Note: the PDK is modified. The flow below ran on ASAP7 with modified .lib files, in which the cells' delays, pin capacitances and power were randomly rescaled. The results are therefore not those of the original ASAP7. The other PDK files (.lef, .gds, wire RC) are unchanged.

**src/rtl/hazard_ctrl.sv**
```systemverilog
// -----------------------------------------------------------------------------
// hazard_ctrl
//
// Hazard controller for a five-stage MIPS pipeline. It sits beside the ID
// stage and keeps a shadow copy of the destination, regWrite and memRead
// state of the instructions in EX, MEM and WB. From that copy it detects
// read-after-write hazards against the instruction now in ID. On a hazard it
// holds the PC and IF/ID registers and injects a bubble into ID/EX.
//
// Build option:
//   HAZARD_FORWARD_EN  defined   : stall only on load-use. Registered ALU
//                                  operand forward selects are produced.
//                      undefined : stall on any RAW against EX or MEM.
//                                  Forward selects are tied to 00.
//
// Ports:
//   clk_i            pipeline clock; state updates on the rising edge
//   rst_i            asynchronous, active-high reset
//   id_valid_i       ID holds a real instruction
//   id_rs_i          rs field of the ID instruction
//   id_rt_i          rt field of the ID instruction
//   id_uses_rt_i     ID instruction reads rt (R-type, beq, sw)
//   id_dest_i        destination register, already muxed by regDst
//   id_reg_write_i   ID instruction writes the register file
//   id_mem_read_i    ID instruction is a load
//   flush_i          taken branch/jump kills the ID instruction this cycle
//   stall_o          hazard detected (combinational)
//   pc_write_o       !stall_o
//   ifid_write_o     !stall_o
//   ex_bubble_o      stall_o | flush_o; zeroes ID/EX control fields
//   fwd_a_o          operand-A select for the EX instruction (registered):
//                    00 = register file, 01 = EX/MEM, 10 = MEM/WB
//   fwd_b_o          same as fwd_a_o, for operand B
//   stall_count_o    saturating count of stall cycles
// -----------------------------------------------------------------------------
module hazard_ctrl #(
    parameter int CNT_W = 16
) (
    input  logic             clk_i,
    input  logic             rst_i,
    input  logic             id_valid_i,
    input  logic [4:0]       id_rs_i,
    input  logic [4:0]       id_rt_i,
    input  logic             id_uses_rt_i,
    input  logic [4:0]       id_dest_i,
    input  logic             id_reg_write_i,
    input  logic             id_mem_read_i,
    input  logic             flush_i,
    output logic             stall_o,
    output logic             pc_write_o,
    output logic             ifid_write_o,
    output logic             ex_bubble_o,
    output logic [1:0]       fwd_a_o,
    output logic [1:0]       fwd_b_o,
    output logic [CNT_W-1:0] stall_count_o
);

    typedef struct packed {
        logic       valid;
        logic [4:0] dest;
        logic       reg_write;
        logic       mem_read;
    } shadow_t;

    // An entry produces register r if it will really write it; $zero never
    // counts because writes to it are discarded.
    function automatic logic writes_reg(input shadow_t e, input logic [4:0] r);
        return e.valid && e.reg_write && (e.dest != 5'd0) && (e.dest == r);
    endfunction

    function automatic logic matches_id(input shadow_t    e,
                                        input logic [4:0] rs,
                                        input logic [4:0] rt,
                                        input logic       uses_rt);
        return writes_reg(e, rs) || (uses_rt && writes_reg(e, rt));
    endfunction

    shadow_t s_ex_q, s_mem_q, s_wb_q;
    shadow_t s_ex_d;

    logic             ex_match;
    logic             hazard;
    logic             stall_c;
    logic             ex_bubble_c;
    logic             enter_ex;
    logic [CNT_W-1:0] stall_cnt_q, stall_cnt_d;

    // -------------------------------------------------------------------------
    // Hazard detection. The register file writes on the rising edge and reads
    // on the falling edge, so the WB entry is never a hazard source.
    // -------------------------------------------------------------------------
    always_comb begin
        ex_match = matches_id(s_ex_q, id_rs_i, id_rt_i, id_uses_rt_i);
`ifdef HAZARD_FORWARD_EN
        // Everything but a load in EX can be forwarded in time.
        hazard = s_ex_q.mem_read && ex_match;
`else
        hazard = ex_match || matches_id(s_mem_q, id_rs_i, id_rt_i, id_uses_rt_i);
`endif
    end

    // Outputs are gated by reset so a stall in progress is dropped at once,
    // without waiting for the shadow registers to clear.
    always_comb begin
        stall_c     = !rst_i && id_valid_i && !flush_i && hazard;
        ex_bubble_c = !rst_i && (stall_c || flush_i);
        enter_ex    = id_valid_i && !ex_bubble_c;
    end

    assign stall_o       = stall_c;
    assign pc_write_o    = !stall_c;
    assign ifid_write_o  = !stall_c;
    assign ex_bubble_o   = ex_bubble_c;
    assign stall_count_o = stall_cnt_q;

    // -------------------------------------------------------------------------
    // Shadow pipeline
    // -------------------------------------------------------------------------
    always_comb begin
        s_ex_d = '0;
        if (enter_ex) begin
            s_ex_d.valid     = 1'b1;
            s_ex_d.dest      = id_dest_i;
            s_ex_d.reg_write = id_reg_write_i;
            s_ex_d.mem_read  = id_mem_read_i;
        end
    end

    always_ff @(posedge clk_i or posedge rst_i) begin
        if (rst_i) begin
            s_ex_q  <= '0;
            s_mem_q <= '0;
            s_wb_q  <= '0;
        end else begin
            s_ex_q  <= s_ex_d;
            s_mem_q <= s_ex_q;
            s_wb_q  <= s_mem_q;
        end
    end

    // The WB entry and some memRead bits are kept for a complete record of
    // the pipeline but are not consulted by the hazard equations.
    logic unused_shadow;
    assign unused_shadow = ^{s_wb_q, s_ex_q.mem_read, s_mem_q.mem_read};

    // -------------------------------------------------------------------------
    // Stall counter, saturating at all ones
    // -------------------------------------------------------------------------
    always_comb begin
        stall_cnt_d = stall_cnt_q;
        if (stall_c && (stall_cnt_q != {CNT_W{1'b1}})) begin
            stall_cnt_d = stall_cnt_q + CNT_W'(1);
        end
    end

    always_ff @(posedge clk_i or posedge rst_i) begin
        if (rst_i) begin
            stall_cnt_q <= '0;
        end else begin
            stall_cnt_q <= stall_cnt_d;
        end
    end

    // -------------------------------------------------------------------------
    // Operand forward selects
    // -------------------------------------------------------------------------
`ifdef HAZARD_FORWARD_EN
    // The nearer producer wins: EX result (01) over MEM result (10).
    function automatic logic [1:0] fwd_sel(input shadow_t    ex_e,
                                           input shadow_t    mem_e,
                                           input logic [4:0] r);
        if (writes_reg(ex_e, r)) begin
            return 2'b01;
        end else if (writes_reg(mem_e, r)) begin
            return 2'b10;
        end
        return 2'b00;
    endfunction

    logic [1:0] fwd_a_q, fwd_a_d;
    logic [1:0] fwd_b_q, fwd_b_d;

    always_comb begin
        fwd_a_d = 2'b00;
        fwd_b_d = 2'b00;
        if (enter_ex) begin
            fwd_a_d = fwd_sel(s_ex_q, s_mem_q, id_rs_i);
            if (id_uses_rt_i) begin
                fwd_b_d = fwd_sel(s_ex_q, s_mem_q, id_rt_i);
            end
        end
    end

    always_ff @(posedge clk_i or posedge rst_i) begin
        if (rst_i) begin
            fwd_a_q <= 2'b00;
            fwd_b_q <= 2'b00;
        end else begin
            fwd_a_q <= fwd_a_d;
            fwd_b_q <= fwd_b_d;
        end
    end

    assign fwd_a_o = fwd_a_q;
    assign fwd_b_o = fwd_b_q;
`else
    assign fwd_a_o = 2'b00;
    assign fwd_b_o = 2'b00;
`endif

endmodule

```
**config.mk**
```make
export PLATFORM = asap7
export DESIGN_NAME = hazard_ctrl
export DESIGN_NICKNAME = d
export VERILOG_FILES = /design/src/rtl/hazard_ctrl.sv
export SDC_FILE = /design/constraint.sdc
export NUM_CORES = 1
export LEC_CHECK = 0
export BC_NLDM_LIB_FILES = /design/modified/asap7sc7p5t_AO_RVT_FF_nldm_211120.lib /design/modified/asap7sc7p5t_INVBUF_RVT_FF_nldm_220122.lib /design/modified/asap7sc7p5t_OA_RVT_FF_nldm_211120.lib /design/modified/asap7sc7p5t_SIMPLE_RVT_FF_nldm_211120.lib /design/modified/asap7sc7p5t_SEQ_RVT_FF_nldm_220123.lib
export BUFFER_PORTS_ARGS = -buffer_cell BUFx4_ASAP7_75t_R
export CAP_MARGIN = 30
export CELL_PAD_IN_SITES_DETAIL_PLACEMENT = 1
export CELL_PAD_IN_SITES_GLOBAL_PLACEMENT = 1
export CORE_MARGIN = 1
export CORE_UTILIZATION = 47
export CORNER = BC
export DETAILED_ROUTE_END_ITERATION = 16
export PLACE_DENSITY = 0.83
export SYNTH_ARGS = -nofsm -noshare
export SYNTH_HDL_FRONTEND = slang
export SYNTH_SLANG_ARGS = --single-unit
```
**constraint.sdc**
```tcl
# times in ps, capacitances in fF
create_clock -name clk_i -period 470 [get_ports clk_i]
set_clock_uncertainty 10 [all_clocks]
set_input_delay 0 -clock clk_i [delete_from_list [all_inputs] [get_ports clk_i]]
set_output_delay 0 -clock clk_i [all_outputs]
set_load 2 [all_outputs]
```
**asap7_excerpts/config.mk**
```make
# From asap7/config.mk (excerpt)
# The design's config.mk overrides what is set with ?=.
export DONT_USE_CELLS          = *x1p*_ASAP7* *xp*_ASAP7*
export DONT_USE_CELLS          += SDF* ICG*
export PLACE_DENSITY ?= 0.60
export MIN_ROUTING_LAYER       ?= M2
export MIN_CLK_ROUTING_LAYER   ?= M4
export MAX_ROUTING_LAYER       ?= M7
```
**asap7_excerpts/tech.lef**
```lef
# From asap7/lef/asap7_tech_1x_201209.lef (excerpt)
LAYER M2
  TYPE ROUTING ;
  DIRECTION HORIZONTAL ;
  WIDTH 0.018 ;
  PITCH 0.045 0.036 ;
END M2
LAYER M3
  TYPE ROUTING ;
  DIRECTION VERTICAL ;
  PITCH 0.036 ;
  WIDTH 0.018 ;
END M3
LAYER M4
  TYPE ROUTING ;
  DIRECTION HORIZONTAL ;
  PITCH 0.048 ;
  WIDTH 0.024 ;
END M4
LAYER M5
  TYPE ROUTING ;
  DIRECTION VERTICAL ;
  PITCH 0.048 ;
  WIDTH 0.024 ;
END M5
LAYER M6
  TYPE ROUTING ;
  DIRECTION HORIZONTAL ;
  PITCH 0.064 ;
  WIDTH 0.032 ;
END M6
LAYER M7
  TYPE ROUTING ;
  DIRECTION VERTICAL ;
  PITCH 0.064 ;
  WIDTH 0.032 ;
  TYPE ROUTING ;
  DIRECTION VERTICAL ;
END M7
# From asap7/lef/asap7sc7p5t_28_R_1x_220121a.lef (excerpt)
SITE asap7sc7p5t
  CLASS CORE ;
  SIZE 0.054 BY 0.270 ;
END asap7sc7p5t
```
**asap7_excerpts/setRC.tcl**
```tcl
# From asap7/setRC.tcl (excerpt)
# Resistance in kohm and capacitance in fF, per um of wire. Final timing uses extracted values instead.
set_layer_rc -layer M2 -resistance 4.62311E-02 -capacitance 1.84542E-01
set_layer_rc -layer M3 -resistance 3.63251E-02 -capacitance 1.53955E-01
set_layer_rc -layer M4 -resistance 2.03083E-02 -capacitance 1.89434E-01
set_layer_rc -layer M5 -resistance 1.93005E-02 -capacitance 1.71593E-01
set_layer_rc -layer M6 -resistance 1.18619E-02 -capacitance 1.76146E-01
set_layer_rc -layer M7 -resistance 1.25311E-02 -capacitance 1.47030E-01
set_wire_rc -signal -resistance 3.23151E-02 -capacitance 1.73323E-01
set_wire_rc -clock -resistance 5.13971E-02 -capacitance 1.44549E-01
```
**asap7_excerpts/modified/cells.lib**
```liberty
/* modified .lib: these are not the original PDK's values */
/* Excerpt of the modified library that the flow read. It holds, for a selection of cell families,
   the type with the most instances after synthesis (run 1). It also covers part of the worst setup
   path after layout (run 1). Delay tables are given for some arcs of that path, cut to the rows and
   columns near its slews and loads. Where several tables fit an arc's edges, the slowest sets its
   delay; tables that set no delay on this path are left out. The other tables are samples, cut to
   their first index points. Units and nominal conditions, the same in each file, are given once.
   Other cells, attributes and tables are omitted. */
/* /design/modified/asap7sc7p5t_AO_RVT_FF_nldm_211120.lib (modified) */
library (asap7sc7p5t_AO_RVT_FF_nldm_211120) {
  delay_model : table_lookup;
  capacitive_load_unit (1,ff);
  leakage_power_unit : "1pW";
  time_unit : "1ps";
  voltage_unit : "1V";
  input_threshold_pct_fall : 50;
  input_threshold_pct_rise : 50;
  nom_voltage : 0.77;
  output_threshold_pct_fall : 50;
  output_threshold_pct_rise : 50;
  slew_lower_threshold_pct_fall : 10;
  slew_lower_threshold_pct_rise : 10;
  slew_upper_threshold_pct_fall : 90;
  slew_upper_threshold_pct_rise : 90;
  lu_table_template (delay_template_7x7_x1) {
    variable_1 : input_net_transition;
    variable_2 : total_output_net_capacitance;
  }
  cell (AO22x2_ASAP7_75t_R) {
    area : 0.1458;
    pin (Y) {
      direction : output;
      function : "(A1 * A2) + (B1 * B2)";
      max_capacitance : 92.16;
      timing () {
        related_pin : "B1";
        timing_sense : positive_unate;
        timing_type : combinational;
        when : "(!A1 * A2 * B2)";
        cell_fall (delay_template_7x7_x1) {
          index_1 ("5, 10, 20");
          index_2 ("11.52, 23.04, 46.08");
          values ( \
            "26.249, 37.1822, 58.6541", \
            "27.3942, 38.3253, 59.8006", \
            "29.9038, 40.8398, 62.3115" \
          );
        }
      }
    }
    pin (A1) {
      direction : input;
      capacitance : 0.418074;
    }
    pin (A2) {
      direction : input;
      capacitance : 0.454383;
    }
    pin (B1) {
      direction : input;
      capacitance : 0.444848;
    }
    pin (B2) {
      direction : input;
      capacitance : 0.473599;
    }
  }
  cell (AOI21x1_ASAP7_75t_R) {
    area : 0.11664;
    leakage_power () {
      value : 54.939;
    }
    pin (Y) {
      direction : output;
      function : "(!A1 * !B) + (!A2 * !B)";
      max_capacitance : 23.04;
    }
    pin (A1) {
      direction : input;
      capacitance : 0.905047;
    }
    pin (A2) {
      direction : input;
      capacitance : 0.795532;
    }
    pin (B) {
      direction : input;
      capacitance : 0.906383;
    }
  }
}
/* /design/modified/asap7sc7p5t_INVBUF_RVT_FF_nldm_220122.lib (modified) */
library (asap7sc7p5t_INVBUF_RVT_FF_nldm_211120) {
  lu_table_template (delay_template_7x7_x1) {
    variable_1 : input_net_transition;
    variable_2 : total_output_net_capacitance;
  }
  power_lut_template (power_template_7x7_x1) {
    variable_1 : input_transition_time;
    variable_2 : total_output_net_capacitance;
  }
  cell (BUFx2_ASAP7_75t_R) {
    area : 0.0729;
    leakage_power () {
      value : 95.6765;
    }
    pin (Y) {
      direction : output;
      function : "A";
      max_capacitance : 92.16;
      timing () {
        related_pin : "A";
        timing_sense : positive_unate;
        timing_type : combinational;
        cell_rise (delay_template_7x7_x1) {
          index_1 ("5, 10");
          index_2 ("1.44, 2.88");
          values ( \
            "9.11143, 10.7535", \
            "10.2062, 11.8441" \
          );
        }
      }
    }
    pin (A) {
      direction : input;
      capacitance : 0.594353;
    }
  }
  cell (INVx1_ASAP7_75t_R) {
    area : 0.04374;
    leakage_power () {
      value : 36.8563;
    }
    pin (Y) {
      direction : output;
      function : "!A";
      max_capacitance : 46.08;
      timing () {
        related_pin : "A";
        timing_sense : negative_unate;
        timing_type : combinational;
        cell_rise (delay_template_7x7_x1) {
          index_1 ("5, 10");
          index_2 ("0.72, 1.44, 2.88");
          values ( \
            "3.29476, 4.54755, 7.0007", \
            "4.23236, 5.61434, 8.05645" \
          );
        }
      }
      internal_power () {
        related_pin : "A";
        rise_power (power_template_7x7_x1) {
          index_1 ("5, 10, 20");
          index_2 ("0.72, 1.44, 2.88");
          values ( \
            "0.234171, 0.241175, 0.246921", \
            "0.225467, 0.229682, 0.233947", \
            "0.228507, 0.230154, 0.231528" \
          );
        }
      }
    }
    pin (A) {
      direction : input;
      capacitance : 0.519624;
    }
  }
}
/* /design/modified/asap7sc7p5t_OA_RVT_FF_nldm_211120.lib (modified) */
library (asap7sc7p5t_OA_RVT_FF_nldm_211120) {
  lu_table_template (delay_template_7x7_x1) {
    variable_1 : input_net_transition;
    variable_2 : total_output_net_capacitance;
  }
  cell (OA211x2_ASAP7_75t_R) {
    area : 0.11664;
    leakage_power () {
      value : 67.0207;
    }
    pin (Y) {
      direction : output;
      function : "(A1 * B * C) + (A2 * B * C)";
      max_capacitance : 92.16;
      timing () {
        related_pin : "A1";
        timing_sense : positive_unate;
        timing_type : combinational;
        cell_fall (delay_template_7x7_x1) {
          index_1 ("20, 40");
          index_2 ("1.44, 2.88");
          values ( \
            "21.9621, 24.3536", \
            "25.4823, 27.9201" \
          );
        }
      }
    }
    pin (A1) {
      direction : input;
      capacitance : 0.530343;
    }
    pin (A2) {
      direction : input;
      capacitance : 0.559011;
    }
    pin (B) {
      direction : input;
      capacitance : 0.428277;
    }
    pin (C) {
      direction : input;
      capacitance : 0.438316;
    }
  }
}
/* /design/modified/asap7sc7p5t_SIMPLE_RVT_FF_nldm_211120.lib (modified) */
library (asap7sc7p5t_SIMPLE_RVT_FF_nldm_250407) {
  lu_table_template (delay_template_7x7) {
    variable_1 : input_net_transition;
    variable_2 : total_output_net_capacitance;
  }
  power_lut_template (power_template_7x7) {
    variable_1 : input_transition_time;
    variable_2 : total_output_net_capacitance;
  }
  cell (AND2x2_ASAP7_75t_R) {
    area : 0.08748;
    cell_leakage_power : 82.2506;
    leakage_power () {
      value : 82.2506;
    }
    pin (Y) {
      direction : output;
      function : "(A * B)";
      max_capacitance : 92.16;
    }
    pin (A) {
      direction : input;
      capacitance : 0.605114;
    }
    pin (B) {
      direction : input;
      capacitance : 0.617402;
    }
  }
  cell (AND3x1_ASAP7_75t_R) {
    area : 0.08748;
    pin (Y) {
      direction : output;
      function : "(A * B * C)";
      max_capacitance : 46.08;
      timing () {
        related_pin : "C";
        timing_sense : positive_unate;
        timing_type : combinational;
        cell_fall (delay_template_7x7) {
          index_1 ("10, 20, 40");
          index_2 ("1.44, 2.88");
          values ( \
            "15.9569, 19.7072", \
            "19.0354, 22.819", \
            "23.3881, 27.2349" \
          );
        }
      }
    }
    pin (A) {
      direction : input;
      capacitance : 0.699055;
    }
    pin (B) {
      direction : input;
      capacitance : 0.655318;
    }
    pin (C) {
      direction : input;
      capacitance : 0.690596;
    }
  }
  cell (NAND2x1_ASAP7_75t_R) {
    area : 0.08748;
    cell_leakage_power : 73.0228;
    leakage_power () {
      value : 73.0228;
    }
    pin (Y) {
      direction : output;
      function : "(!A) + (!B)";
      max_capacitance : 46.08;
      timing () {
        related_pin : "A";
        timing_sense : negative_unate;
        timing_type : combinational;
        cell_rise (delay_template_7x7) {
          index_1 ("5, 10");
          index_2 ("0.72, 1.44, 2.88");
          values ( \
            "7.83249, 9.85477, 13.7858", \
            "9.48792, 11.5223, 15.4801" \
          );
        }
      }
    }
    pin (A) {
      direction : input;
      capacitance : 0.809235;
    }
    pin (B) {
      direction : input;
      capacitance : 0.810412;
    }
  }
  cell (NOR2x1_ASAP7_75t_R) {
    area : 0.08748;
    cell_leakage_power : 47.7078;
    leakage_power () {
      value : 47.7078;
    }
    pin (Y) {
      direction : output;
      function : "(!A * !B)";
      max_capacitance : 46.08;
      timing () {
        related_pin : "A";
        timing_sense : negative_unate;
        timing_type : combinational;
        cell_rise (delay_template_7x7) {
          index_1 ("5, 10");
          index_2 ("0.72, 1.44, 2.88");
          values ( \
            "4.39324, 5.61638, 8.0087", \
            "5.18236, 6.44454, 8.84883" \
          );
        }
      }
    }
    pin (A) {
      direction : input;
      capacitance : 0.838869;
    }
    pin (B) {
      direction : input;
      capacitance : 0.850226;
    }
  }
  cell (OR4x2_ASAP7_75t_R) {
    area : 0.11664;
    cell_leakage_power : 88.1611;
    leakage_power () {
      value : 88.1611;
    }
    pin (Y) {
      direction : output;
      function : "(A) + (B) + (C) + (D)";
      max_capacitance : 92.16;
    }
    pin (A) {
      direction : input;
      capacitance : 0.473006;
    }
    pin (B) {
      direction : input;
      capacitance : 0.442058;
    }
    pin (C) {
      direction : input;
      capacitance : 0.440412;
    }
    pin (D) {
      direction : input;
      capacitance : 0.453395;
    }
  }
  cell (OR5x1_ASAP7_75t_R) {
    area : 0.11664;
    pin (Y) {
      direction : output;
      function : "(A) + (B) + (C) + (D) + (E)";
      max_capacitance : 46.08;
      timing () {
        related_pin : "E";
        timing_sense : positive_unate;
        timing_type : combinational;
        cell_fall (delay_template_7x7) {
          index_1 ("5, 10, 20");
          index_2 ("1.44, 2.88, 5.76");
          values ( \
            "33.6429, 38.6399, 46.8858", \
            "34.4458, 39.4534, 47.6931", \
            "35.859, 40.8596, 49.0869" \
          );
        }
      }
    }
    pin (A) {
      direction : input;
      capacitance : 0.408485;
    }
    pin (B) {
      direction : input;
      capacitance : 0.376184;
    }
    pin (C) {
      direction : input;
      capacitance : 0.374741;
    }
    pin (D) {
      direction : input;
      capacitance : 0.375034;
    }
    pin (E) {
      direction : input;
      capacitance : 0.404387;
    }
  }
  cell (TIEHIx1_ASAP7_75t_R) {
    area : 0.04374;
    cell_leakage_power : 0.527556;
    leakage_power () {
      value : 0.527556;
    }
    pin (H) {
      direction : output;
      function : "1";
    }
  }
  cell (XNOR2x2_ASAP7_75t_R) {
    area : 0.16038;
    pin (Y) {
      direction : output;
      function : "(A * B) + (!A * !B)";
      max_capacitance : 92.16;
      timing () {
        related_pin : "B";
        timing_sense : non_unate;
        timing_type : combinational;
        cell_rise (delay_template_7x7) {
          index_1 ("10, 20");
          index_2 ("1.44, 2.88");
          values ( \
            "22.6179, 24.9747", \
            "25.3576, 27.7129" \
          );
        }
      }
    }
    pin (A) {
      direction : input;
      capacitance : 1.14717;
    }
    pin (B) {
      direction : input;
      capacitance : 1.0752;
    }
  }
  cell (XOR2x2_ASAP7_75t_R) {
    area : 0.16038;
    cell_leakage_power : 195.573;
    leakage_power () {
      value : 195.573;
    }
    pin (Y) {
      direction : output;
      function : "(A * !B) + (!A * B)";
      max_capacitance : 92.16;
      internal_power () {
        related_pin : "B";
        rise_power (power_template_7x7) {
          index_1 ("5, 10");
          index_2 ("1.44, 2.88");
          values ( \
            "1.37834, 1.39273", \
            "1.36528, 1.38259" \
          );
        }
      }
    }
    pin (A) {
      direction : input;
      capacitance : 1.05558;
    }
    pin (B) {
      direction : input;
      capacitance : 1.14664;
    }
  }
}
/* /design/modified/asap7sc7p5t_SEQ_RVT_FF_nldm_220123.lib (modified) */
library (asap7sc7p5t_SEQ_RVT_FF_nldm_220123) {
  lu_table_template (delay_template_7x7) {
    variable_1 : input_net_transition;
    variable_2 : total_output_net_capacitance;
  }
  power_lut_template (passive_power_template_7x1) {
    variable_1 : input_transition_time;
  }
  cell (DFFASRHQNx1_ASAP7_75t_R) {
    area : 0.37908;
    leakage_power () {
      value : 162.07;
    }
    pin (QN) {
      direction : output;
      function : "IQN";
      max_capacitance : 46.08;
      timing () {
        related_pin : "CLK";
        timing_sense : non_unate;
        timing_type : rising_edge;
        cell_fall (delay_template_7x7) {
          index_1 ("5, 10, 20, 40");
          index_2 ("2.88, 5.76");
          values ( \
            "38.808, 46.8036", \
            "40.0844, 48.0777", \
            "42.4123, 50.4059", \
            "45.8465, 53.8466" \
          );
        }
      }
    }
    pin (CLK) {
      direction : input;
      capacitance : 0.372332;
      internal_power () {
        when : "(!D * !RESETN * !SETN * !QN)";
        rise_power (passive_power_template_7x1) {
          index_1 ("5, 10, 20");
          values ( \
            "0.344535, 0.33955, 0.334721" \
          );
        }
      }
    }
    pin (D) {
      direction : input;
      capacitance : 0.461337;
    }
    pin (RESETN) {
      direction : input;
      capacitance : 0.594153;
    }
    pin (SETN) {
      direction : input;
      capacitance : 0.8617;
    }
    ff (IQN,IQNN) {
      clear : "!SETN";
      clocked_on : "CLK";
      next_state : "!D";
      preset : "!RESETN";
    }
  }
}
```
# results with the modified .lib
---- Yosys cells after proc, flatten, opt, wreduce, memory -nomap -nowiden ----
Cells that the tools add are included.
cells by class
  order comparisons ....................... 0
  divide/modulo/power cells ............... 0
  $add $sub $neg .......................... 1
  equality and inequality tests ........... 5
  bitwise logic cells ..................... 0
  multipliers ............................. 0
  reductions and logical operators ........ 26
  shift-type cells ........................ 0
  mux-type cells .......................... 1
operators by type and width
  cell                                                              count
  5-bit == test                                                     4
  16-bit by 1-bit adder with 16-bit output (second input constant)  1
  1-bit logical AND                                                 16
  16-bit inequality test (second input constant)                    1
  5-bit nonzero test                                                2
  8-bit two-way mux                                                 1
  1-bit logical NOT                                                 4
  1-bit logical OR                                                  4
storage, ports and cells
  input port bits ......................... 22
  memories ................................ 0
  memory bits (read-only) ................. 0
  bits in latches ......................... 0
  output and inout port bits .............. 24
  memory bits (writable) .................. 0
  bits in registers ....................... 30
  word-level logic and storage cells ...... 40

---- Logic depth before layout (Yosys ltp) ----
Gate-level depths: netlist (run 1).
  depth in word-level cells ............... 12
  gate-level depth with buffers ........... 8
  gate-level depth less buffers ........... 6

---- Worst setup path before layout (run 1) ----
Ideal clock, no wire load.
  kind .................................... reg-to-reg
  start ................................... register stall_cnt_q[3] (netlist: stall_count_o[3])
  end ..................................... register stall_cnt_q[10] (netlist: stall_count_o[10])
  path slack .............................. 256.6 ps
  buffers on the path ..................... 1
  setup time .............................. 12.2 ps
  arrival time ............................ 191.3 ps
  required time ........................... 447.8 ps
  cell stages (with the launch flop) ...... 8
  period minus slack after synthesis ...... 213.4 ps
  cell sequence ........................... DFFASRHQNx1 -> OR5x1 -> OR5x1 -> OA211x2 -> AO22x2 -> BUFx6f -> AND3x1 -> XNOR2x2
between the ends
  word-level cells in the longest chain between the ends .. 2
  elaborated cells on any way between the ends .. 3
  those cells by class .................... 1 x add/sub; 1 x eq/ne; 1 x reduce/logical
ends and longest elaborated chain
  what                                                                              RTL line  source
  start, declared                                                                   86        logic [CNT_W-1:0] stall_cnt_q, stall_cnt_d;
  start signal, assigned                                                            160       stall_cnt_q <= stall_cnt_d;
  branches (longest 2 deep; another with 16-bit by 1-bit adder with 16-bit output)  n/a
Several ways; the timed one is not identified.
A chain may end at the register's enable or synchronous reset.

---- Worst setup path after layout (run 1) ----
Ends and elaborated chain as after synthesis.

---- The excerpt's cells in the synthesized netlist (run 1) ----
instances and area
  cell              count  area of all instances (µm²)
  DFFASRHQNx1       30     11.372
  INVx1             28     1.225
  XOR2x2            20     3.208
  AND2x2            9      0.787
  AOI21x1           7      0.816
  BUFx2             7      0.510
  NOR2x1            6      0.525
  XNOR2x2           5      0.802
  OR4x2             3      0.350
  OR5x1             3      0.350
  OA211x2           2      0.233
  AND3x1            2      0.175
  AO22x2            1      0.146
  NAND2x1           1      0.087
  TIEHIx1           1      0.044
  other types (15)  32     3.864
  all cells         157    24.494

---- Slew, load and delay along the final worst setup path (run 1) ----
Extracted parasitics: loads include the wires, and delays are computed at the effective capacitance, not at the whole load.
launch
  kind .................................... reg-to-reg
  launch clock arrival .................... 24.1 ps
arcs
  cell         timing arc  edges         input wire delay (ps)  input slew (ps)  load (fF)  cell delay (ps)  arrival at the output (ps)
  DFFASRHQNx1  CLK -> QN   rise -> fall  0.0                    11.9             3.28       41.4             65.6
  OR5x1        D -> Y      fall -> fall  0.4                    24.6             1.29       35.6             101.5
  OR5x1        E -> Y      fall -> fall  0.1                    14.1             3.30       41.0             142.7
  OA211x2      A1 -> Y     fall -> fall  0.6                    24.9             0.61       21.4             164.7
  AO22x2       B1 -> Y     fall -> fall  0.1                    7.8              13.78      26.8             191.5
  AND3x1       C -> Y      fall -> fall  2.6                    34.9             2.01       23.7             217.9
  XNOR2x2      B -> Y      fall -> rise  0.1                    13.9             0.51       22.2             240.2
at the end point
  arrival time ............................ 240.3 ps
  required time ........................... 473.5 ps
  path slack .............................. 233.2 ps

# results with the modified .lib
==> run metrics, run 1 <==
RD Place Congestion 0.614; Distinct cells, synth 30; Clk Latency, worst-skew pair 24 ps; pin count of the biggest net entering global routing 32; Clock Pin Slew Worst Setup and Hold Paths 13 ps; wire per inst 1.74 µm; sequential area share after synthesis 46.4%; Max Slew Vio Count 0; Final #Nets 270; #FFs+latches synth 30; die area 85.0 µm²; Final Util 64.6%; M2 usage in global routing 16.0%; Mean Syn Cell Area 0.156 µm²; Psw 0.0000442 W; Leak 19.6 nW; critical path's most frequent cell OR5x1; startpoint types register; postcts setup bufs 0; grt ovf 0; DR vias/cell 5.63; RSZ-0062 raised after global routing no; PortBufs 40; Hold Vio Cnt, Final 0; Final period util 50.4%; WS Path Type reg2reg; vias in the first global route 1,741; HPWL Detailed 386 µm; share of cells above drive strength 1 48.2%; gr busiest metal M3; Initial Util 48.6%; First DRT Iteration DRCs 45; Worst Max-Slew Pin Slew 95.3 ps; ant diodes 0; final setup margin 233 ps; clock tree buffer depth 2; Routed Antenna Nets 0; Hold WS 2.15 ps; CTS tree done; Worst Path Required 473 ps; area of the multi-input gates 10.8 µm²; PwrDens 4920 nW/µm²; maxcap violations 0; Via Count 1,683; IO Pins 46; post-synthesis adder-cell area fraction 0%; worst hold path class in2reg; Simple-Gate Fraction of Synth Area 16.0%; fin crit period 237 ps; Crit. End Element register; first-pass GRT wire length 861 µm; Die W 9.22 µm; crit-path cells OR5x1 -> OR5x1 -> OA211x2 -> AO22x2 -> AND3x1 -> XNOR2x2; GR Util M4 3.04%; worst ir drop on vdd 1.03 mV; CP arrival 240 ps; Core Rows 26; drt pass-1 iters 3; Post-Syn Area 24.5 µm²; fillcell total 381; combinational power share 23.2%; core area 50.4 µm²; CP Max Fanout 15; register share of total power 49.1%; area grow syn2layout 33.0%; Post-CTS Hold Fix Bufs 20; relative slew slack 70.2%; synth warn 1; CP max-delay cell DFFASRHQNx1; largest family of logic cells by synthesized area XOR/XNOR gates; H-tree depth 2; Pint 0.000116 W; Total GRT Usage 8.05%; Peak Freq 4220 MHz; xor/xnor share of the synthesized area 19.2%; Final Setup Violations 0; Syn Inst Count 157; Buf+Inv Stages, Crit Path 0; setup TNS 0 ps; clock share of power 27.7%; Reg area 11.4 µm²; TritonCTS buffer count 5; DRC viols 0; Die H 9.22 µm; Place WS 237 ps; status finished clean; GR Util M3 16.9%; Post-CTS Resized 0; Root Buffer BUFx2; Worst path max stage delay 41 ps; Compound-Gate Fraction of Synth Area 8.75%; cell family contributing the most delay on the critical path simple AND/OR/NAND/NOR gates; Clock Sinks 30; Sw Share 27.6%; total wire length 521 µm
==> metal layers <==
metal  vias to the layer above  wire length, µm
M7                           -                0
M5                           0               28
M3                         122              271
M1                         640                -
M6                           0                0
M4                          32               53
M2                         889              169
==> final cells by class <==
type	instances	share of cell area, %
Inverter	30	4.12
Multi-Input combinational cell	86	33.1
Sequential cell	30	34.9
Tie cell	34	4.56
Clock buffer	6	1.48
Tap cell	52	4.65
Timing Repair Buffer	61	17.2
==> stage by stage <==
stage               instances  power (W)  area, µm²
detailed placement        272   0.000113       30.6
floorplan                 189   0.000104       25.9
global placement          272   0.000112       30.6
global route              299   0.000165       32.6
CTS                       298   0.000159       32.5
finish                    299   0.000160       32.6
==> sequential cells by signal, summed over array words and instances, names as in the netlist <==
| register | count |
|---|---|
| s_mem_q | 7 |
| stall_count_o | 16 |
| s_ex_q | 7 |
==> cells in the mapped netlist, drive strengths merged <==
master     number  share of area, %
OR5             3               1.4
AO21            4               1.4
XOR2           20                13
AOI21           7               3.3
DFFASRHQN      30                46
AO22            1              0.60
BUF             9               3.8
OA21            1              0.42
TIEHI           1              0.18
AOI211          2               1.4
AND5            3               1.4
XNOR2           9               6.1
NAND2           1              0.36
OA211           2              0.95
AND3            5               2.0
OR3             1              0.36
AOI22           1              0.60
INV            30               5.5
OR4             4               1.8
AND4            7               3.3
NOR2            6               2.1
TIELO           1              0.18
AND2            9               3.2
==> cells in the final DEF (no fill, tap or decap) <==
cell type	instances
OR3x1	1
NAND2x1	1
OA211x2	2
AOI21x1	7
TIEHIx1	30
AND2x2	9
AND3x1	2
BUFx5	1
BUFx4	40
BUFx2	26
OR4x2	3
OA21x2	1
AND5x1	3
XOR2x2	20
AND3x2	3
DFFASRHQNx1	30
XNOR2x1	4
INVx1	28
AOI22x1	1
NOR2x1	6
AND4x2	6
AOI211x1	2
AND4x1	1
AO21x1	4
AO22x2	1
TIELOx1	4
XNOR2x2	5
INVx2	2
OR5x1	3
OR4x1	1
==> cells by family (layout without fill, tap and decap cells) <==
group | count (synthesis) | in the layout
AND/OR/NAND/NOR | 39 | 39
buffers and inverters | 39 | 97
flip-flops | 30 | 30
XOR/XNOR | 29 | 29
AO/OA/AOI/OAI | 18 | 18
other | 2 | 34
==> tightest hold or removal path: cells and delay by family <==
family,cells,cell delay (ps)
buf+inv,3,18
simple gates,1,10
compound gates,1,16
==> path summary, 6_finish.rpt <==
| check | cells past startpoint | slack, ps | to | start |
|---|---|---|---|---|
| setup / recovery | 6 | 233 | stall_count_o[10] | stall_count_o[3] |
| hold / removal | 5 | 2 | s_ex_q[7] | flush_i |
| setup reg to reg | 6 | 233 | stall_count_o[10] | stall_count_o[3] |
| hold reg to reg | 1 | 17 | s_mem_q[1] | s_ex_q[1] |
| max in group asynchronous | 4 | 424 | s_mem_q[3] | rst_i |
| min in group asynchronous | 4 | 6 | stall_count_o[14] | rst_i |
==> power by group through the flow <==
stage,Clock [W],Sequential (W),Combinational [W]
3_5_place_dp,0,0.0000803,0.0000331
4_1_cts,0.0000439,0.0000788,0.0000366
6_report,0.0000443,0.0000787,0.0000372
2_1_floorplan,0,0.0000796,0.0000243
3_3_place_gp,0,0.0000801,0.0000323
5_1_grt,0.0000470,0.0000790,0.0000389
No activity file was read; power rests on OpenSTA's default activity.
==> run 2, diff against run 1 <==
Settings changed: CORE_UTILIZATION 47 to 43, PLACE_DENSITY 0.83 to 0.77.
Clock period 470 ps to 220 ps, I/O delays scaled along.
# results with the modified .lib
==> run 2 against run 1 <==
Net effect:
- the flow now finishes with violations (hold timing)
- global-route usage is 0.82 points lower
- critical path depth rose by 1
- via count increased by 2.3%
- die area rose by 7.2%
- hold slack got worse by 2.3 ps
- largest power group unchanged
==> run metrics, run 2 (synthesized netlist as in run 1, its figures left out) <==
status complete, but fails checks; violated checks hold timing; Die H 9.55 µm (+3.6%); CTS tree done; PortBufs 40 (unchanged); Core Rows 27 (+3.8%); PwrDens 10,800 nW/µm² (+120%); CP Max Fanout 10 (-5); setup TNS 0 ps (unchanged); die area 91.1 µm² (+7.2%); Place WS -0.518 ps (-237 ps); ant diodes 0 (unchanged); crit-path cells XOR2x2 -> AND5x1 -> AO21x1 -> AO22x2 -> BUFx3 -> AND3x2 -> XNOR2x1; WL M3 269 µm (-0.74%); HPWL Detailed 396 µm (+2.6%); DRC viols 0 (unchanged); grt ovf 0 (unchanged); TritonCTS buffer count 5 (unchanged); Root Buffer BUFx2; relative slew slack 86.7% (+17 points); Final Setup Violations 0 (unchanged); Hold WS -0.105 ps (-2.26 ps); Max Slew Vio Count 0 (unchanged); Peak Freq 4560 MHz (+8.0%); total wire length 506 µm (-2.9%); worst hold path class in2async; Largest register FFs 16 (unchanged); final setup margin 0.831 ps (-232 ps); worst ir drop on vdd 2.08 mV (+100%); most frequent cells in the layout 40 x BUFx4, 30 x DFFASRHQNx1, 30 x TIEHIx1; CP max-delay cell DFFASRHQNx1; fin crit period 219 ps (-17.6 ps); RD Place Congestion 0.604 (-1.6%); CP arrival 222 ps (-18 ps); Crit. End Element register; DP Area 31.5 µm² (+3.1%); RSZ-0062 raised after global routing yes; core area 54.7 µm² (+8.5%); M2 wire length 172 µm (+1.8%); Finished Cell Area 33.9 µm² (+4.1%); drt pass-1 iters 2 (-1); Final period util 99.6% (+49 points); maxcap violations 0 (unchanged); Leak 21.2 nW (+8.0%); first-pass GRT wire length 795 µm (-7.7%); Routed Antenna Nets 0 (unchanged); Worst Max-Slew Pin Slew 42.5 ps (-52.8 ps); area grow syn2layout 38.5%; Clock Pin Slew Worst Setup and Hold Paths 12 ps (about the same); Worst Path Required 223 ps (-251 ps); Initial Util 44.8% (-3.8 points); Die W 9.55 µm (+3.6%); startpoint types register; fillcell total 429 (+13%); fin cells 315 (+5.4%); Buf+Inv Stages, Crit Path 1 (+1); placed cell count 284 (+4.4%); Total GRT Usage 7.23% (-0.82 points); First DRT Iteration DRCs 41 (-8.9%); pin count of the biggest net entering global routing 31 (-3.1%); commonest non-fill, non-tap cell in the layout BUFx4; IO Pins 46 (unchanged); Via Count 1,722 (+2.3%); H-tree depth 2 (unchanged); Worst path max stage delay 44 ps (+2 ps); Clock Sinks 30 (unchanged); Post-CTS Resized 0 (unchanged); WL M4 35 µm (-34%); wire per inst 1.61 µm (-7.8%); WS Path Type reg2reg; Final #Nets 282 (+4.4%); cell family contributing the most delay on the critical path simple AND/OR/NAND/NOR gates; DR vias/cell 5.47 (-2.9%); Clk Latency, worst-skew pair 24 ps (about the same); clock tree buffer depth 2 (unchanged); Hold Vio Cnt, Final 1 (+1); vias in the first global route 1,808 (+3.8%); share of cells above drive strength 1 51.0% (+2.8 points)
==> run 2: changes by cell type in the layout (fill, tap and decap cells not counted) <==
cell / previous run / this run
BUFx3: 0 / 12
BUFx5: 1 / 3
==> run 2: worst register-to-register path, stage by stage (launching register included) <==
cell         delay [ps]
DFFASRHQNx1          44
XOR2x2               30
AND5x1               31
AO21x1               12
AO22x2               23
BUFx3                16
AND3x2               27
XNOR2x1              17
==> run 2: metal layers <==
layer,vias to the layer above,GRT usage (%),part of all wire [%]
M1,663,-,-
M2,955,13.5,34
M3,73,15.6,53
M4,31,2.66,6.9
M5,0,3.45,5.7
M6,0,0,0
M7,-,0,0
==> run 2: final timing paths <==
kind / start / end / slack [ps] / depth (start not counted)
hold / removal: rst_i / stall_count_o[14] / -0.1 / 5
max in group asynchronous: rst_i / s_mem_q[5] / 185 / 5
setup reg to reg: s_ex_q[2] / stall_count_o[3] / 0.8 / 7
min in group clk_i: flush_i / s_ex_q[7] / 3 / 5
hold reg to reg: s_ex_q[1] / s_mem_q[1] / 16 / 1
setup / recovery: s_ex_q[2] / stall_count_o[3] / 0.8 / 7
==> run 2: final cells by class <==
class / instances / area (µm²) / area share, %
sequential: 30 / 11.4 / 33.5
multi-input combinational: 86 / 10.8 / 31.8
timing repair buffer: 73 / 6.66 / 19.6
tap: 54 / 1.57 / 4.64
tie: 34 / 1.49 / 4.38
inverter: 30 / 1.34 / 3.95
clock buffer: 8 / 0.714 / 2.11
==> run 2: power breakdown <==
group	internal, W	switching, W
Sequential	0.000160	0.00000698
Clock	0.0000612	0.0000546
Combinational	0.0000524	0.0000311
==> run 2: through the flow <==
stage,hold slack (ps),utilization (%),power [W]
floorplan,-5.67,-,0.000222
global placement,7.06,57.6,0.000243
detailed placement,7.12,57.6,0.000244
CTS,0.667,61.8,0.000367
global route,1.02,62.0,0.000378
finish,-0.105,62.0,0.000367
==> run 2: timing repair <==
action                                  CTS  global route
pin swaps                                 1             0
endpoints found under the setup margin    2             3
setup buffers                             1             1
hold buffers                             21             0
hold endpoints to repair                 39             0
cloned                                    0             0
==> run 3, diff against run 2 <==
Settings changed: GPL_TIMING_DRIVEN set to 0.
# results with the modified .lib
==> run 3 against run 2 <==
Net effect:
- the flow now finishes without violations
- die area unchanged
- flip-flop and latch count did not move
- critical path depth stayed put
- sequential share of layout area shrank 0.14 points
- largest cell class unchanged
- largest power group unchanged
==> run metrics, run 3 (synthesized netlist as in run 1, its figures left out) <==
first-pass GRT wire length 803 µm (+1.0%); total wire length 501 µm (-0.99%); TritonCTS buffer count 5 (unchanged); Total GRT Usage 7.23% (unchanged); drt pass-1 iters 3 (+1); clock tree buffer depth 2 (unchanged); Via Count 1,737 (+0.87%); most frequent cells in the layout 40 x BUFx4, 32 x BUFx2, 30 x DFFASRHQNx1, 30 x TIEHIx1, 28 x INVx1; setup TNS 0 ps (unchanged); worst ir drop on vdd 2.28 mV (+9.7%); Clk Latency, worst-skew pair 24 ps (about the same); Final #Nets 282 (unchanged); grt ovf 0 (unchanged); worst hold path class in2reg; Post-CTS Resized 0 (unchanged); H-tree depth 2 (unchanged); Hold Vio Cnt, Final 0 (-1); Final Setup Violations 0 (unchanged); Clock Pin Slew Worst Setup and Hold Paths 12 ps (about the same); fin cells 315 (unchanged); WL M4 43 µm (+23%); HPWL Detailed 393 µm (-0.68%); M2 wire length 167 µm (-2.9%); maxcap violations 0 (unchanged); Routed Antenna Nets 0 (unchanged); RD Place Congestion 0.639 (+5.8%); share of cells above drive strength 1 51.0% (unchanged); die area 91.1 µm² (unchanged); ant diodes 0 (unchanged); Crit. End Element register; Max Slew Vio Count 0 (unchanged); WL M3 263 µm (-2.2%); placed cell count 283 (-0.35%); fillcell total 422 (-1.6%); startpoint types register; Final period util 98.9% (-0.69 points); Die W 9.55 µm (unchanged); commonest non-fill, non-tap cell in the layout BUFx4; First DRT Iteration DRCs 41 (unchanged); Crit Reg-Reg Startpoint stall_count_o[4]; Largest register FFs 16 (unchanged); IO Pins 46 (unchanged); relative slew slack 70.1% (-17 points); wire per inst 1.59 µm (-0.99%); vias in the first global route 1,754 (-3.0%); DR vias/cell 5.51 (+0.87%); pin count of the biggest net entering global routing 32 (+3.2%); status finished clean; Leak 21.5 nW (+1.4%); Clock Sinks 30 (unchanged); RSZ-0062 raised after global routing yes; flop-to-flop setup slack 2 ps (+2 ps); DRC viols 0 (unchanged); fin crit period 218 ps (-1.51 ps); Die H 9.55 µm (unchanged); crit path from stall_count_o[4]; PortBufs 40 (unchanged); CTS tree done; WS Path Type reg2reg; core area 54.7 µm² (unchanged); hold path startpoint id_dest_i[2]; area grow syn2layout 39.1%; Peak Freq 4590 MHz (+0.69%); PwrDens 10,800 nW/µm² (-0.30%); Worst Path Required 223 ps (about the same); Root Buffer BUFx2; CP arrival 221 ps (-2 ps); Core Rows 27 (unchanged); CP Max Fanout 6 (-4); Initial Util 44.8% (unchanged); Worst Max-Slew Pin Slew 95.7 ps (+53.2 ps)
-- run 3: cell count changes in the layout (fill, tap and decap cells not counted) --
cell     previous run  this run
BUFx6f              0         1
BUFx3              12         4
BUFx12f             0         1
BUFx2              26        32
-- run 3: worst paths after layout --
path	cells after the start	end
setup reg to reg	7	stall_count_o[10]
setup / recovery	7	stall_count_o[10]
max in group asynchronous	4	s_ex_q[4]
hold / removal	5	s_ex_q[4]
min in group asynchronous	4	stall_count_o[11]
hold reg to reg	1	s_mem_q[1]
-- run 3: worst max-delay path, stage by stage, from the launching register on --
cell and delay [ps]:
DFFASRHQNx1 38, OR5x1 35, OR5x1 35, OA211x2 21, AO22x2 16, BUFx6f 10
AND3x1 17, XNOR2x2 22
-- run 3: repair_timing --
item                                   in CTS  in global routing
setup endpoints to repair                   7                  5
setup buffers                               1                  3
endpoints found under the hold margin      38                  0
hold buffers                               20                  0
pin swaps                                   1                  0
-- run 3: area by class of cell --
type	instances	area, µm²	share of cell area, %
flip-flops and latches	30	11.4	33.4
inverters	30	1.34	3.94
plain buffers	9	0.919	2.70
clock buffers	8	0.714	2.10
well taps	54	1.57	4.62
multi-input cells	86	10.8	31.6
tie cells	34	1.49	4.36
repair buffers	64	5.89	17.3
-- run 3: routing by layer --
metal / part of all wire, % / GRT usage (%) / up-vias
M5: 5.2 / 2.88 / 2
M3: 52 / 15.6 / 88
M7: 0 / 0 / -
M1: - / - / 664
M4: 8.6 / 3.45 / 36
M6: 0 / 0 / 0
M2: 33 / 13.3 / 947
-- run 3: metrics by stage --
step	util, %	total power [W]	cell area [µm²]	hold WS (ps)	setup slack [ps]
after floorplan	-	0.000222	25.9	-5.67	6.57
after CTS	61.8	0.000366	33.8	4.02	0.947
after global routing	62.3	0.000378	34.1	4.86	-3.54
after detailed placement	57.7	0.000244	31.6	7.07	-4.28
final	62.3	0.000367	34.1	5.70	2.34
after global placement	57.7	0.000242	31.6	7.03	-2.24
-- run 3: where the power goes --
group / internal, W / switching, W / leakage [nW] / total [W]
sequential: 0.000160 / 0.00000790 / 2.90 / 0.000168
combinational: 0.0000519 / 0.0000300 / 18.0 / 0.0000819
clock: 0.0000612 / 0.0000557 / 0.562 / 0.000117
total: 0.000273 / 0.0000937 / 21.5 / 0.000367
